[src/rtl/mem_bus_master_pkg.sv]
// Shared constants and state encoding for the Sigma-style memory bus master.
// Words are big-endian numbered: bit 0 is the MSB, byte lane 0 is bits [0:7].
package mem_bus_master_pkg;

  localparam int WORD_BITS = 32;
  localparam int ADDR_BITS = 17;
  localparam int LANES     = 4;
  localparam int BYTE_BITS = WORD_BITS / LANES;

  typedef enum logic [1:0] {
    ST_IDLE,
    ST_READ,
    ST_WRITE,
    ST_RESP
  } state_e;

endpackage

[src/rtl/mem_bus_master_byte_merge.sv]
// Combinational byte-lane merge for read-modify-write stores: enabled lanes
// take the new word's byte, disabled lanes keep the old word's byte.
module byte_merge
  import mem_bus_master_pkg::*;
(
  input  logic [0:WORD_BITS-1] i_old_word,
  input  logic [0:WORD_BITS-1] i_new_word,
  input  logic [0:LANES-1]     i_byte_en,
  output logic [0:WORD_BITS-1] o_merged
);

  // NOTE: assigning a full default before any conditional update keeps this
  // block free of inferred latches.
  always_comb begin
    o_merged = i_old_word;
    for (int i = 0; i < LANES; i++) begin
      if (i_byte_en[i]) begin
        o_merged[BYTE_BITS*i +: BYTE_BITS] = i_new_word[BYTE_BITS*i +: BYTE_BITS];
      end
    end
  end

endmodule

[src/rtl/mem_bus_master.sv]
// CPU-side initiator for the single-port word memory: one load or store at a
// time, with read-modify-write for partial stores and a one-cycle response.
module mem_bus_master
  import mem_bus_master_pkg::*;
#(
  parameter int                     ADDR_BITS    = 17,
  parameter int                     WAIT_STATES  = 0,
  parameter logic [32-ADDR_BITS:31] ADDRESS_MASK = 17'h1ffff
) (
  input  logic                     clock,
  input  logic                     reset,
  input  logic                     req_valid,
  output logic                     req_ready,
  input  logic                     req_write,
  input  logic [32-ADDR_BITS:31]   req_address,
  input  logic [0:WORD_BITS-1]     req_wdata,
  input  logic [0:LANES-1]         req_byte_en,
  output logic                     rsp_valid,
  output logic [0:WORD_BITS-1]     rsp_rdata,
  output logic [32-ADDR_BITS:31]   mem_address,
  output logic                     mem_write_en,
  output logic [0:WORD_BITS-1]     mem_data_out,
  input  logic [0:WORD_BITS-1]     mem_data_in
);

  state_e                   r_state;
  state_e                   w_next_state;
  logic                     r_write;
  logic [0:LANES-1]         r_byte_en;
  logic [0:WORD_BITS-1]     r_wdata;
  logic [0:WORD_BITS-1]     r_rdata;
  logic [0:WORD_BITS-1]     r_mem_dout;
  logic [32-ADDR_BITS:31]   r_mem_addr;
  logic [2:0]               r_wait;

  logic                     w_accept;
  logic                     w_full;
  logic                     w_none;
  logic                     w_sample;
  logic [0:WORD_BITS-1]     w_merged;

  assign w_accept = req_valid && (r_state == ST_IDLE);
  assign w_full   = &req_byte_en;
  assign w_none   = ~|req_byte_en;
  assign w_sample = (r_state == ST_READ) && (r_wait == 3'd0);

  byte_merge u_byte_merge (
    .i_old_word (mem_data_in),
    .i_new_word (r_wdata),
    .i_byte_en  (r_byte_en),
    .o_merged   (w_merged)
  );

  always_comb begin
    w_next_state = r_state;
    unique case (r_state)
      ST_IDLE: begin
        if (w_accept) begin
          if (!req_write)  w_next_state = ST_READ;
          else if (w_none) w_next_state = ST_RESP;
          else if (w_full) w_next_state = ST_WRITE;
          else             w_next_state = ST_READ;
        end
      end
      ST_READ:  if (r_wait == 3'd0) w_next_state = r_write ? ST_WRITE : ST_RESP;
      ST_WRITE: w_next_state = ST_RESP;
      ST_RESP:  w_next_state = ST_IDLE;
      default:  w_next_state = ST_IDLE;
    endcase
  end

  // NOTE: sequential state uses non-blocking assignments so every register
  // samples pre-edge values regardless of block ordering.
  always_ff @(posedge clock or negedge reset) begin
    if (!reset) r_state <= ST_IDLE;
    else        r_state <= w_next_state;
  end

  always_ff @(posedge clock or negedge reset) begin
    if (!reset) begin
      r_write    <= 1'b0;
      r_byte_en  <= '0;
      r_wdata    <= '0;
      r_rdata    <= '0;
      r_mem_dout <= '0;
      r_mem_addr <= '0;
      r_wait     <= 3'd0;
    end else begin
      if (w_accept) begin
        r_write   <= req_write;
        r_byte_en <= req_byte_en;
        r_wdata   <= req_wdata;
        r_wait    <= 3'(WAIT_STATES);
        // An empty store never touches memory, so the port keeps its last address.
        if (!req_write || !w_none) r_mem_addr <= req_address & ADDRESS_MASK;
        if (req_write && w_full)   r_mem_dout <= req_wdata;
      end
      if (r_state == ST_READ && r_wait != 3'd0) r_wait <= r_wait - 3'd1;
      if (w_sample) begin
        if (r_write) r_mem_dout <= w_merged;
        else         r_rdata    <= mem_data_in;
      end
    end
  end

  assign req_ready    = (r_state == ST_IDLE);
  assign rsp_valid    = (r_state == ST_RESP);
  assign rsp_rdata    = (r_state == ST_RESP && !r_write) ? r_rdata : '0;
  assign mem_address  = r_mem_addr;
  assign mem_write_en = (r_state == ST_WRITE);
  assign mem_data_out = r_mem_dout;

endmodule
[config.mk]
export PLATFORM = ihp-sg13g2
export DESIGN_NAME = mem_bus_master
export DESIGN_NICKNAME = d
export VERILOG_FILES = /design/src/rtl/mem_bus_master_pkg.sv /design/src/rtl/mem_bus_master_byte_merge.sv /design/src/rtl/mem_bus_master.sv
export SDC_FILE = /design/constraint.sdc
export NUM_CORES = 1
export LEC_CHECK = 0
export BUFFER_PORTS_ARGS = -buffer_cell sg13g2_buf_2
export CORE_UTILIZATION = 40
export CTS_CLUSTER_DIAMETER = 120
export CTS_CLUSTER_SIZE = 7
export DETAILED_ROUTE_END_ITERATION = 10
export PLACE_DENSITY_LB_ADDON = 0.3
export SLEW_MARGIN = 0
export SYNTH_ARGS = -nofsm -noshare
export SYNTH_HDL_FRONTEND = slang
export SYNTH_SLANG_ARGS = --single-unit
[constraint.sdc]
create_clock -name clock -period 1.3 [get_ports clock]
set_input_delay 0.065 -clock clock [delete_from_list [all_inputs] [get_ports clock]]
set_output_delay 0.065 -clock clock [all_outputs]
set_load 0.01 [all_outputs]
## Word-level counts from Yosys, hierarchy flattened

Cells that the tools add are included.
Widths: inputs -> output; s select.

| storage, ports and cells | value |
|---|---|
| word-level logic and storage cells | 50 |
| output and inout bits | 84 |
| register bits | 123 |
| input bits | 89 |

| operators by class | value |
|---|---|
| bitwise operators | 1 |
| reductions and logical operators | 17 |
| $add $sub $neg | 1 |
| muxes and demuxes | 18 |
| equal/unequal tests | 5 |

Operators with widths:

| kind | number |
|---|---|
| $mux 32 | 5 |
| $mux 8 | 4 |
| $mux 2 | 5 |
| $pmux 2 s4 | 1 |
| $mux 3 | 2 |
| $reduce_and 2->1 | 3 |
| $logic_and 1x1->1 | 5 |
| $eq 2x2->1 const B | 2 |
| $reduce_and 4->1 | 1 |
| $reduce_or 4->1 | 1 |
| $logic_not 3->1 | 1 |
| $reduce_bool 3->1 | 1 |
| $sub 3x1->3 const B | 1 |
| $eq 2x1->1 const B | 1 |
| $logic_not 1->1 | 2 |
| $logic_not 2->1 | 1 |
| $ne 2x1->1 const B | 1 |
| $ne 2x2->1 const B | 1 |
| $reduce_bool 2->1 | 1 |
| $logic_or 1x1->1 | 1 |
| $mux 1 | 1 |
| $not 1->1 | 1 |

## Logic depth before layout (Yosys ltp)

Gate-level depths: netlist (run 1).

| logic depth | value |
|---|---|
| word-level depth | 6 |
| gate-level depth with buffers | 7 |
| depth with buffers taken out | 4 |

## By module

Synthesis (run 1) repeated with hierarchy kept, for this count alone.

| unflattened totals | value |
|---|---|
| cells, all modules | 399 |
| area, all modules | 10561.6 µm² |

By module, submodules not included:

| module | area each (µm²) | cells each | times used | seq. area each (µm²) |
|---|---|---|---|---|
| mem_bus_master | 9799.6 | 363 | 1 | 6025.6 |
| byte_merge | 762.0 | 36 | 1 | 0.0 |

## Least setup slack after synthesis (run 1)

Ideal clock, no wire load.

| timing | value |
|---|---|
| path type | register -> register |
| start | reg r_state[0] |
| end | reg r_mem_dout (netlist bit mem_data_out[0]) |
| data required time | 1178 ps |
| arrival time | 942 ps |
| setup time | 122 ps |
| clock period less this slack | 1064 ps |
| buffers on the path | 3 |
| cell stages (with the launch flop) | 8 |
| setup slack | 236 ps |
| path through | dfrbpq_1 > buf_8 > nor2_2 > nand4_1 > buf_4 > buf_16 > mux2_1 > mux2_1 |

| between the ends | value |
|---|---|
| cells in the longest elaborated chain, start to end | 5 |
| elaborated cells between the ends (all ways) | 7 |
| classes of those cells | eq/ne: 1; mux: 3; reduce/logical: 3 |

RTL lines:

| element | line | RTL |
|---|---|---|
| start, declared | mem_bus_master.sv:26 | `state_e r_state;` |
| start signal, assigned | mem_bus_master.sv:76 | `else r_state <= w_next_state;` |
| $logic_not 2->1 (*) | n/a |  |
| named net req_ready | mem_bus_master.sv:13 | `output logic req_ready,` |
| $logic_and 1x1->1 (*) | mem_bus_master.sv:42 | `assign w_accept = req_valid && (r_state == ST_IDLE);` |
| $mux 32 (*) | mem_bus_master.sv:89 | `if (w_accept) begin` |
| $mux 32 | mem_bus_master.sv:100 | `if (r_write) r_mem_dout <= w_merged;` |
| $mux 32 (*) | mem_bus_master.sv:99 | `if (w_sample) begin` |
| end signal, assigned | mem_bus_master.sv:96 | `if (req_write && w_full) r_mem_dout <= req_wdata;` |
| end signal, assigned | mem_bus_master.sv:100 |  |
| end, declared | mem_bus_master.sv:32 | `logic [0:WORD_BITS-1] r_mem_dout;` |

Mark *: on every way through the listed nets, which the timed path passes. The rest lies on a longest branch.
A chain may end at the register's enable or synchronous reset.

## Worst setup path after layout (run 1)

| timing | value |
|---|---|
| start | reg r_state[1] |
| end | out rsp_rdata[9] (netlist name) |

| between the ends | value |
|---|---|
| cells in the longest elaborated chain, start to end | 3 |

RTL lines:

| element | line | RTL |
|---|---|---|
| $eq 2x2->1 | mem_bus_master.sv:108 | `assign rsp_rdata = (r_state == ST_RESP && !r_write) ? r_rdata : '0;` |
| $logic_and 1x1->1 | mem_bus_master.sv:108 |  |
| $mux 32 | mem_bus_master.sv:108 |  |
| end, declared | mem_bus_master.sv:19 | `output logic [0:WORD_BITS-1] rsp_rdata,` |

Every way passes these cells.

==> results of run 1 <==
## layout by cell type (no fill, tap or decap), drive strengths merged
| cell | count |
|---|---|
| buf | 286 |
| mux2 | 183 |
| dfrbpq | 123 |
| dlygate4sd3 | 87 |
| and2 | 33 |
| inv | 11 |
| nand2 | 5 |
| o21ai | 4 |
| nor2 | 4 |
| nor2b | 3 |
| nand2b | 3 |
| a21oi | 3 |
| nor3 | 1 |
| nor4 | 1 |
| or2 | 1 |
| nand3b | 1 |
| and4 | 1 |
| nand4 | 1 |
| nand3 | 1 |
| a22oi | 1 |
## registers in the layout, summed over array words and instances (netlist names)
register / flops
r_write: 1
r_state: 2
r_wdata: 32
mem_address: 17
r_wait: 3
r_rdata: 32
mem_data_out: 32
r_byte_en: 4
## report_power, final
part	switching (mW)	total, mW	internal (mW)
registers	0.689	8.44	7.76
clock network	1.45	5.11	3.65
logic	1.78	4.84	3.06
## timing repair
action	CTS	global route
setup buffers	0	6
cloned	0	0
hold endpoints to repair	118	0
pin swaps	0	2
endpoints found under the setup margin	32	20
gates resized for setup	9	7
hold buffers	87	0
## critical path, stage by stage, from the launching register on
cell and delay [ns]:
dfrbpq_2 0.21, nand2_2 0.08, nor2_2 0.12, buf_8 0.12, buf_8 0.08, and2_1 0.09
buf_2 0.09
## metrics by stage
| step | worst slack [ns] | TNS, ns | total power [mW] | instances |
|---|---|---|---|---|
| after floorplan | 0.236 | 0 | 11.3 | 402 |
| after global placement | 0.132 | 0 | 12.9 | 606 |
| after detailed placement | 0.0852 | 0 | 13.0 | 606 |
| after CTS | -0.00370 | -0.00769 | 18.4 | 747 |
| after global routing | -0.0196 | -0.0970 | 19.2 | 753 |
| final | 0.0658 | 0 | 18.4 | 753 |
## worst max-delay path by stage
stage	end	slack (ns)	cells past startpoint
after global placement	mem_data_out[6]$_DFF_PN0_	0.13	6
final	rsp_rdata[9]	0.07	6
after global routing	rsp_rdata[9]	-0.02	6
after floorplan	mem_data_out[0]$_DFF_PN0_	0.24	7
after detailed placement	mem_data_out[6]$_DFF_PN0_	0.09	6
after CTS	rsp_rdata[17]	-0.004	6
## area by class of cell
class | instances | area, µm²
Sequential cell | 123 | 6030
Multi-Input combinational cell | 246 | 3910
Fill cell | 1213 | 10400
Timing Repair Buffer | 324 | 3670
Clock inverter | 5 | 27.2
Inverter | 6 | 32.7
Clock buffer | 49 | 1500
## per-layer routing
layer / GRT usage, % / part of all wire [%] / vias to the layer above
Metal5: 0 / 0 / -
Metal4: 0.115 / 1.5 / 0
Metal3: 12.4 / 41 / 60
Metal2: 21.6 / 57 / 1988
Metal1: - / - / 2217
## logic make-up after synthesis
family / synth area share [%]
AND/OR/NAND/NOR: 4.88
multiplexers: 32.0
buffers and inverters: 4.37
AO/OA/AOI/OAI: 0.716
flip-flops: 58.0
==> results.json, run 1 <==
{
  "cts_tree": "done",
  "antenna_left": 0,
  "ys_top_cells_by_count": "mux2_1 (183), dfrbpq_1 (123), and2_1 (33)",
  "initial_core_util_pct": 40.7,
  "tightestPinTransition_ns": 0.287,
  "clk_pin_slew_ns": 0.02,
  "cts_inserted_buffers": 49,
  "finalHoldViolCount": 0,
  "finalCritPeriodShare_pct": 94.9,
  "drv_fanout": 1,
  "antenna_cells": 0,
  "grt_max_degree": 17,
  "final_util_pct": 59.4,
  "synth_area_um2": 10400,
  "synth_top_area_share_pct": 58.0,
  "reg2reg_slack_ns": 0.11,
  "io_buffer_count": 172,
  "wl_metal3_um": 9910,
  "syn_inst": 402,
  "relSlewSlack_pct": 88.6,
  "p_per_area_nw_per_um2": 1210,
  "worst_setup_path_end_kind": "output pin",
  "path_class": "flop to output pin",
  "startpoint": "r_state[1]$_DFFE_PN0P_",
  "viasPerCell": 5.66,
  "rows": 42,
  "clockBufferDepth": 3,
  "drt_iter0_markers": 163,
  "area.growth.synth_to_final_pct": 46.1,
  "nets": 839,
  "period_minus_slack_ns": 1.23,
  "r2r_start": "r_state[1]$_DFFE_PN0P_",
  "first_pass_iters": 4,
  "synth_area_leader_cell": "dfrbpq_1",
  "avgSynthCellArea_um2": 25.8,
  "wl_per_cell_um": 31.7,
  "seq_area_frac_synth_pct": 58.0,
  "stdcell_area_um2": 15200,
  "place_area_um2": 12100,
  "status": "finished, violations left",
  "core_um2": 25500,
  "r2r.worst_path.cells": 6,
  "critPathArrivalTime_ns": 1.17,
  "r2r-end": "mem_data_out[6]$_DFF_PN0_",
  "cts-root-buf": "buf_8",
  "crit_required_ns": 1.24,
  "clk_latency_ns": 0.37,
  "dp_hpwl_um": 17100,
  "num_tap_cells": 0,
  "routed_wl_um": 23900,
  "min_path_type": "input port to async pin",
  "cts_sinks": 123,
  "drc_errors": 0,
  "die-area_um2": 38500,
  "setup_viol_count_final": 0,
  "hold_ws_ns": 0.105,
  "htree_levels": 5,
  "p_leak_nw": 810,
  "grt_pass1_wl_um": 35800,
  "grt_pass1_vias": 4790,
  "die_h_um": 196,
  "synth_seq_cells": 123,
  "drive_gt1_share_pct": 33.6,
  "violations": "fanout limit",
  "antenna_found_initial": 0,
  "top_level_ports": 173,
  "vias": 4265,
  "grt_usage_pct": 8.27,
  "yosysWarningCount": 1,
  "cp-start-kind": "flop",
  "synth-main-ff-cell": "dfrbpq_1",
  "cap_viol_max_count": 0,
  "die-width_um": 196,
  "gp_congestion": 0.591,
  "grt_overflow_total": 0,
  "final_max_slew_viol_count": 0,
  "cp_max_fo": 8,
  "drt-metal2-wl_um": 13600,
  "fmax_ghz": 0.810,
  "synthTopCellsByArea": "dfrbpq_1 (58%), mux2_1 (32%), and2_1 (2.9%), buf_16 (1.3%), buf_8 (0.91%)",
  "vdd_drop_max_mv": 11.8,
  "syn_nets": 491,
  "synth_cell_types": 25,
  "yosysMostFrequentCell": "mux2_1",
  "wl_metal4_um": 358,
  "fin_worst_skew_ns": 0.00446
}
Power figures use the tool's default switching activity.
==> inputs of run 2 (changes only) <==
--- a/config.mk
+++ b/config.mk
@@ -10,7 +10,9 @@
 export CTS_CLUSTER_DIAMETER = 120
 export CTS_CLUSTER_SIZE = 7
 export DETAILED_ROUTE_END_ITERATION = 10
+export GPL_ROUTABILITY_DRIVEN = 0
 export PLACE_DENSITY_LB_ADDON = 0.3
+export RECOVER_POWER = 50
 export SLEW_MARGIN = 0
 export SYNTH_ARGS = -nofsm -noshare
 export SYNTH_HDL_FRONTEND = slang
==> results.json, run 2 (synthesis results as in run 1) <==
{
  "cap_viol_max_count": 0,
  "dp_cells": 606,
  "slowest_stage": "dfrbpq_2",
  "reg2reg_slack_ns": 0.11,
  "htree_levels": 5,
  "clk_latency_ns": 0.37,
  "status": "finished, violations left",
  "r2r.worst_path.cells": 6,
  "core_um2": 25500,
  "cts_sinks": 123,
  "min_path_type": "input port to async pin",
  "die-width_um": 196,
  "first_pass_iters": 4,
  "wl_per_cell_um": 31.7,
  "critPathArrivalTime_ns": 1.17,
  "die_h_um": 196,
  "path_cells": "nand2_2, nor2_2, buf_8, buf_8, and2_1, buf_2",
  "antenna_found_initial": 0,
  "fmax_ghz": 0.812,
  "r2r_start": "r_state[1]$_DFFE_PN0P_",
  "area.growth.synth_to_final_pct": 46.0,
  "drive_gt1_share_pct": 32.9,
  "drt-metal2-wl_um": 13600,
  "antenna_left": 0,
  "initial_core_util_pct": 40.7,
  "top_level_ports": 173,
  "die-area_um2": 38500,
  "p_per_area_nw_per_um2": 1210,
  "drv_fanout": 1,
  "finalCritPeriodShare_pct": 94.7,
  "drt_iter0_markers": 162,
  "grt_usage_pct": 8.27,
  "cp_max_fo": 8,
  "dp_hpwl_um": 17100,
  "final_max_slew_viol_count": 0,
  "cts-root-buf": "buf_8",
  "fin_cells": 753,
  "routed_wl_um": 23900,
  "nets": 839,
  "stdcell_area_um2": 15200,
  "worst_slack_ns": 0.0689,
  "num_tap_cells": 0,
  "wl_metal4_um": 419,
  "clockBufferDepth": 3,
  "wl_metal3_um": 9910,
  "fin_worst_skew_ns": 0.00460,
  "p_leak_nw": 810,
  "grt_pass1_wl_um": 35800,
  "final_common_cell": "mux2_1",
  "grt_pass1_vias": 4790,
  "clk_pin_slew_ns": 0.02,
  "vias": 4272,
  "antenna_cells": 0,
  "cts_tree": "done",
  "finalHoldViolCount": 0,
  "place_ws_ns": 0.0852,
  "tightestPinTransition_ns": 0.285,
  "relSlewSlack_pct": 88.6,
  "crit_required_ns": 1.24,
  "period_minus_slack_ns": 1.23,
  "crit_buf_inv": 3,
  "viasPerCell": 5.67,
  "crit_path_frequent_cell": "buf_8",
  "slowest_delay_ns": 0.21,
  "place_area_um2": 12100,
  "worst_setup_path_end_kind": "output pin",
  "final_cell_mix": "mux2_1 (183), buf_2 (177), dfrbpq_1 (121)",
  "violations": "fanout limit",
  "r2r-end": "mem_data_out[6]$_DFF_PN0_",
  "hold_ws_ns": 0.242,
  "grt_overflow_total": 0,
  "vdd_drop_max_mv": 11.9,
  "cts_inserted_buffers": 49,
  "drc_errors": 0,
  "io_buffer_count": 172,
  "cp-start-kind": "flop",
  "path_delay_family": "simple AND/OR/NAND/NOR gates",
  "setup_viol_count_final": 0,
  "rows": 42,
  "path_class": "flop to output pin",
  "grt_max_degree": 17,
  "p_total_mw": 18.4
}
-- run 2: layer usage --
layer	GRT usage (%)	vias up	part of all wire [%]
Metal1	-	2217	-
Metal2	21.6	1991	57
Metal3	12.4	64	41
Metal4	0.115	0	1.8
Metal5	0	-	0
-- run 2: area by class of cell --
type                            instances  area [µm²]
Inverter                                6        32.7
Clock inverter                          5        27.2
Multi-Input combinational cell        246        3910
Clock buffer                           49        1500
Sequential cell                       123        6030
Fill cell                            1217       10400
Timing Repair Buffer                  324        3650
-- run 2: stage by stage --
step / setup TNS, ns / util (%)
2_1_floorplan: 0 / -
3_3_place_gp: 0 / 47.3
3_5_place_dp: 0 / 47.3
4_1_cts: -0.00769 / 59.0
5_1_grt: -0.0970 / 59.4
6_report: 0 / 59.4
-- run 2: worst max path at each step --
stage,from,end,slack [ns],cells after the start
final,r_state[1]$_DFFE_PN0P_,rsp_rdata[9],0.07,6
after global routing,r_state[0]$_DFFE_PN0P_,rsp_rdata[9],-0.02,6
after CTS,r_state[0]$_DFFE_PN0P_,rsp_rdata[17],-0.004,6
after detailed placement,r_state[1]$_DFFE_PN0P_,mem_data_out[6]$_DFF_PN0_,0.09,6
after global placement,r_state[1]$_DFFE_PN0P_,mem_data_out[6]$_DFF_PN0_,0.13,6
after floorplan,r_state[0]$_DFFE_PN0P_,mem_data_out[0]$_DFF_PN0_,0.24,7
-- run 2: report_power, final --
| part | total, mW | internal (mW) | switching, mW |
|---|---|---|---|
| Clock | 5.10 | 3.65 | 1.45 |
| Combinational | 4.84 | 3.06 | 1.78 |
| Sequential | 8.44 | 7.76 | 0.689 |
-- run 2: repair_timing --
item | CTS | global route
setup endpoints to repair | 32 | 20
hold endpoints to repair | 118 | 0
hold buffers | 87 | 0
pin swaps | 0 | 2
setup buffers | 0 | 6
gates resized for setup | 9 | 7
cloned | 0 | 0
==> inputs of run 3 (changes only) <==
--- a/config.mk
+++ b/config.mk
@@ -16,4 +16,5 @@
 export SLEW_MARGIN = 0
 export SYNTH_ARGS = -nofsm -noshare
 export SYNTH_HDL_FRONTEND = slang
+export SYNTH_HIERARCHICAL = 1
 export SYNTH_SLANG_ARGS = --single-unit
==> results.json, run 3 <==
{
  "status": "finished, violations left",
  "violations": "fanout limit",
  "grt_max_degree": 17,
  "vdd_drop_max_mv": 8.69,
  "io_buffer_count": 172,
  "cap_viol_max_count": 0,
  "synth-main-ff-cell": "dfrbpq_1",
  "synth_top_area_share_pct": 57.1,
  "p_leak_nw": 811,
  "synth_seq_cells": 123,
  "path_class": "flop to flop",
  "finalHoldViolCount": 0,
  "ys_top_cells_by_count": "mux2_1 (183), dfrbpq_1 (123), and2_1 (32)",
  "finalCritPeriodShare_pct": 98.8,
  "grt_pass1_vias": 4812,
  "tightestPinTransition_ns": 0.283,
  "relSlewSlack_pct": 88.7,
  "yosysMostFrequentCell": "mux2_1",
  "final_common_cell": "mux2_1",
  "clockBufferDepth": 3,
  "htree_levels": 5,
  "grt_pass1_wl_um": 35300,
  "synth-compound-area-share_pct": 0.893,
  "avgSynthCellArea_um2": 26.5,
  "routed_wl_um": 23600,
  "die-area_um2": 39000,
  "crit_required_ns": 1.54,
  "critPathArrivalTime_ns": 1.53,
  "wl_per_cell_um": 31.0,
  "fmax_ghz": 0.778,
  "viasPerCell": 5.59,
  "wl_metal4_um": 393,
  "cts-root-buf": "buf_8",
  "stdcell_area_um2": 15400,
  "dp_hpwl_um": 16900,
  "min_path_type": "input port to flop",
  "finalSetupTns_ns": 0,
  "period_minus_slack_ns": 1.29,
  "cts_sinks": 123,
  "grt_usage_pct": 8.08,
  "syn_inst": 399,
  "worst_setup_path_end_kind": "flop",
  "area.growth.synth_to_final_pct": 45.8,
  "synth_area_leader_cell": "dfrbpq_1",
  "drt-metal2-wl_um": 12600,
  "rows": 42,
  "core_um2": 25700,
  "num_tap_cells": 0,
  "drive_gt1_share_pct": 33.7,
  "grt_overflow_total": 0,
  "nets": 846,
  "synth_cell_types": 25,
  "cts_inserted_buffers": 49,
  "fin_worst_skew_ns": 0.0115,
  "antenna_cells": 0,
  "place_area_um2": 12200,
  "vias": 4250,
  "die_h_um": 197,
  "antenna_left": 0,
  "wl_metal3_um": 10600,
  "cts_tree": "done",
  "final_util_pct": 60.0,
  "first_pass_iters": 4,
  "final_cell_mix": "mux2_1 (183), buf_2 (178), dfrbpq_1 (122)",
  "synthTopCellsByArea": "dfrbpq_1 (57%), mux2_1 (31%), buf_16 (3.0%), and2_1 (2.7%), buf_8 (1.3%)",
  "yosys.area_share.simple_pct": 4.79,
  "fin_cells": 760,
  "clk_latency_ns": 0.37,
  "final_max_slew_viol_count": 0,
  "antenna_found_initial": 0,
  "synth_area_um2": 10600,
  "synthMuxAreaShare_pct": 31.4,
  "clk_pin_slew_ns": 0.02,
  "cp_max_fo": 8,
  "dp_cells": 610,
  "synth_comb_area_leader": "multiplexers",
  "top_level_ports": 173,
  "hold_ws_ns": 0.255,
  "synth_xor_area_share_pct": 0,
  "drt_iter0_markers": 163,
  "die-width_um": 197,
  "yosysWarningCount": 4,
  "drv_fanout": 1,
  "rsz0062_at_grt": "true",
  "initial_core_util_pct": 41.1,
  "syn_nets": 488,
  "drc_errors": 0,
  "cp-start-kind": "flop",
  "seq_area_frac_synth_pct": 57.1,
  "p_per_area_nw_per_um2": 1210,
  "setup_viol_count_final": 0
}
## run 3: kinds of logic after synthesis
| kind of cell | count (synthesis) |
|---|---|
| DFF | 123 |
| and+or+nand+nor | 53 |
| AOI/OAI and AO/OA | 10 |
| muxes | 183 |
| buffers and inverters | 30 |
## run 3: per-stage QoR
| stage | total power [mW] | setup WS, ns |
|---|---|---|
| 4_1_cts | 18.5 | 0.00167 |
| 6_report | 18.6 | 0.0150 |
| 3_5_place_dp | 13.0 | 0.0589 |
| 3_3_place_gp | 12.9 | 0.0737 |
| 2_1_floorplan | 11.6 | 0.159 |
| 5_1_grt | 19.4 | -0.0571 |
## run 3: worst max-delay path, cell delays in order, from the launching register on
cell and delay (ns):
dfrbpq_1 0.22, nand2b_2 0.16, nor4_2 0.13, nor2b_1 0.18, buf_8 0.12, buf_2 0.15
mux2_1 0.19
## run 3: per-layer routing
layer	vias to the layer above	global-route usage (%)	part of all wire [%]
Metal5	-	0	0
Metal4	0	0	1.7
Metal3	46	13.4	45
Metal2	1968	19.5	53
Metal1	2236	-	-
## run 3: layout make-up
class                           instances  area, µm²
Clock inverter                          5       27.2
Clock buffer                           49       1500
Inverter                                5       32.7
Fill cell                            1212      10300
Timing Repair Buffer                  332       3870
Multi-Input combinational cell        246       3930
Sequential cell                       123       6030
## run 3: final timing paths
path	depth (start not counted)	slack, ns	startpoint	endpoint
setup / recovery	6	0.01	r_state[1]$_DFFE_PN0P_	r_rdata[0]$_DFFE_PN0P_
hold / removal	3	0.26	req_address[26]	mem_address[26]$_DFFE_PN0P_
setup reg to reg	6	0.01	r_state[1]$_DFFE_PN0P_	r_rdata[0]$_DFFE_PN0P_
hold reg to reg	1	0.31	r_byte_en[1]$_DFFE_PN0P_	r_byte_en[1]$_DFFE_PN0P_
max in group asynchronous	4	0.34	reset	r_rdata[7]$_DFFE_PN0P_
min in group asynchronous	2	0.38	reset	mem_address[21]$_DFFE_PN0P_
## run 3: timing repair
| action | in CTS | in global routing |
|---|---|---|
| pin swaps | 3 | 2 |
| gates resized for setup | 18 | 8 |
| hold buffers | 88 | 0 |
| setup buffers | 5 | 4 |
| endpoints found under the hold margin | 121 | 0 |
| endpoints found under the setup margin | 32 | 60 |
## run 3: power breakdown
| part | switching (mW) | internal [mW] | total, mW |
|---|---|---|---|
| clock | 1.45 | 3.65 | 5.10 |
| sequential | 0.670 | 7.75 | 8.42 |
| combinational | 1.84 | 3.22 | 5.06 |
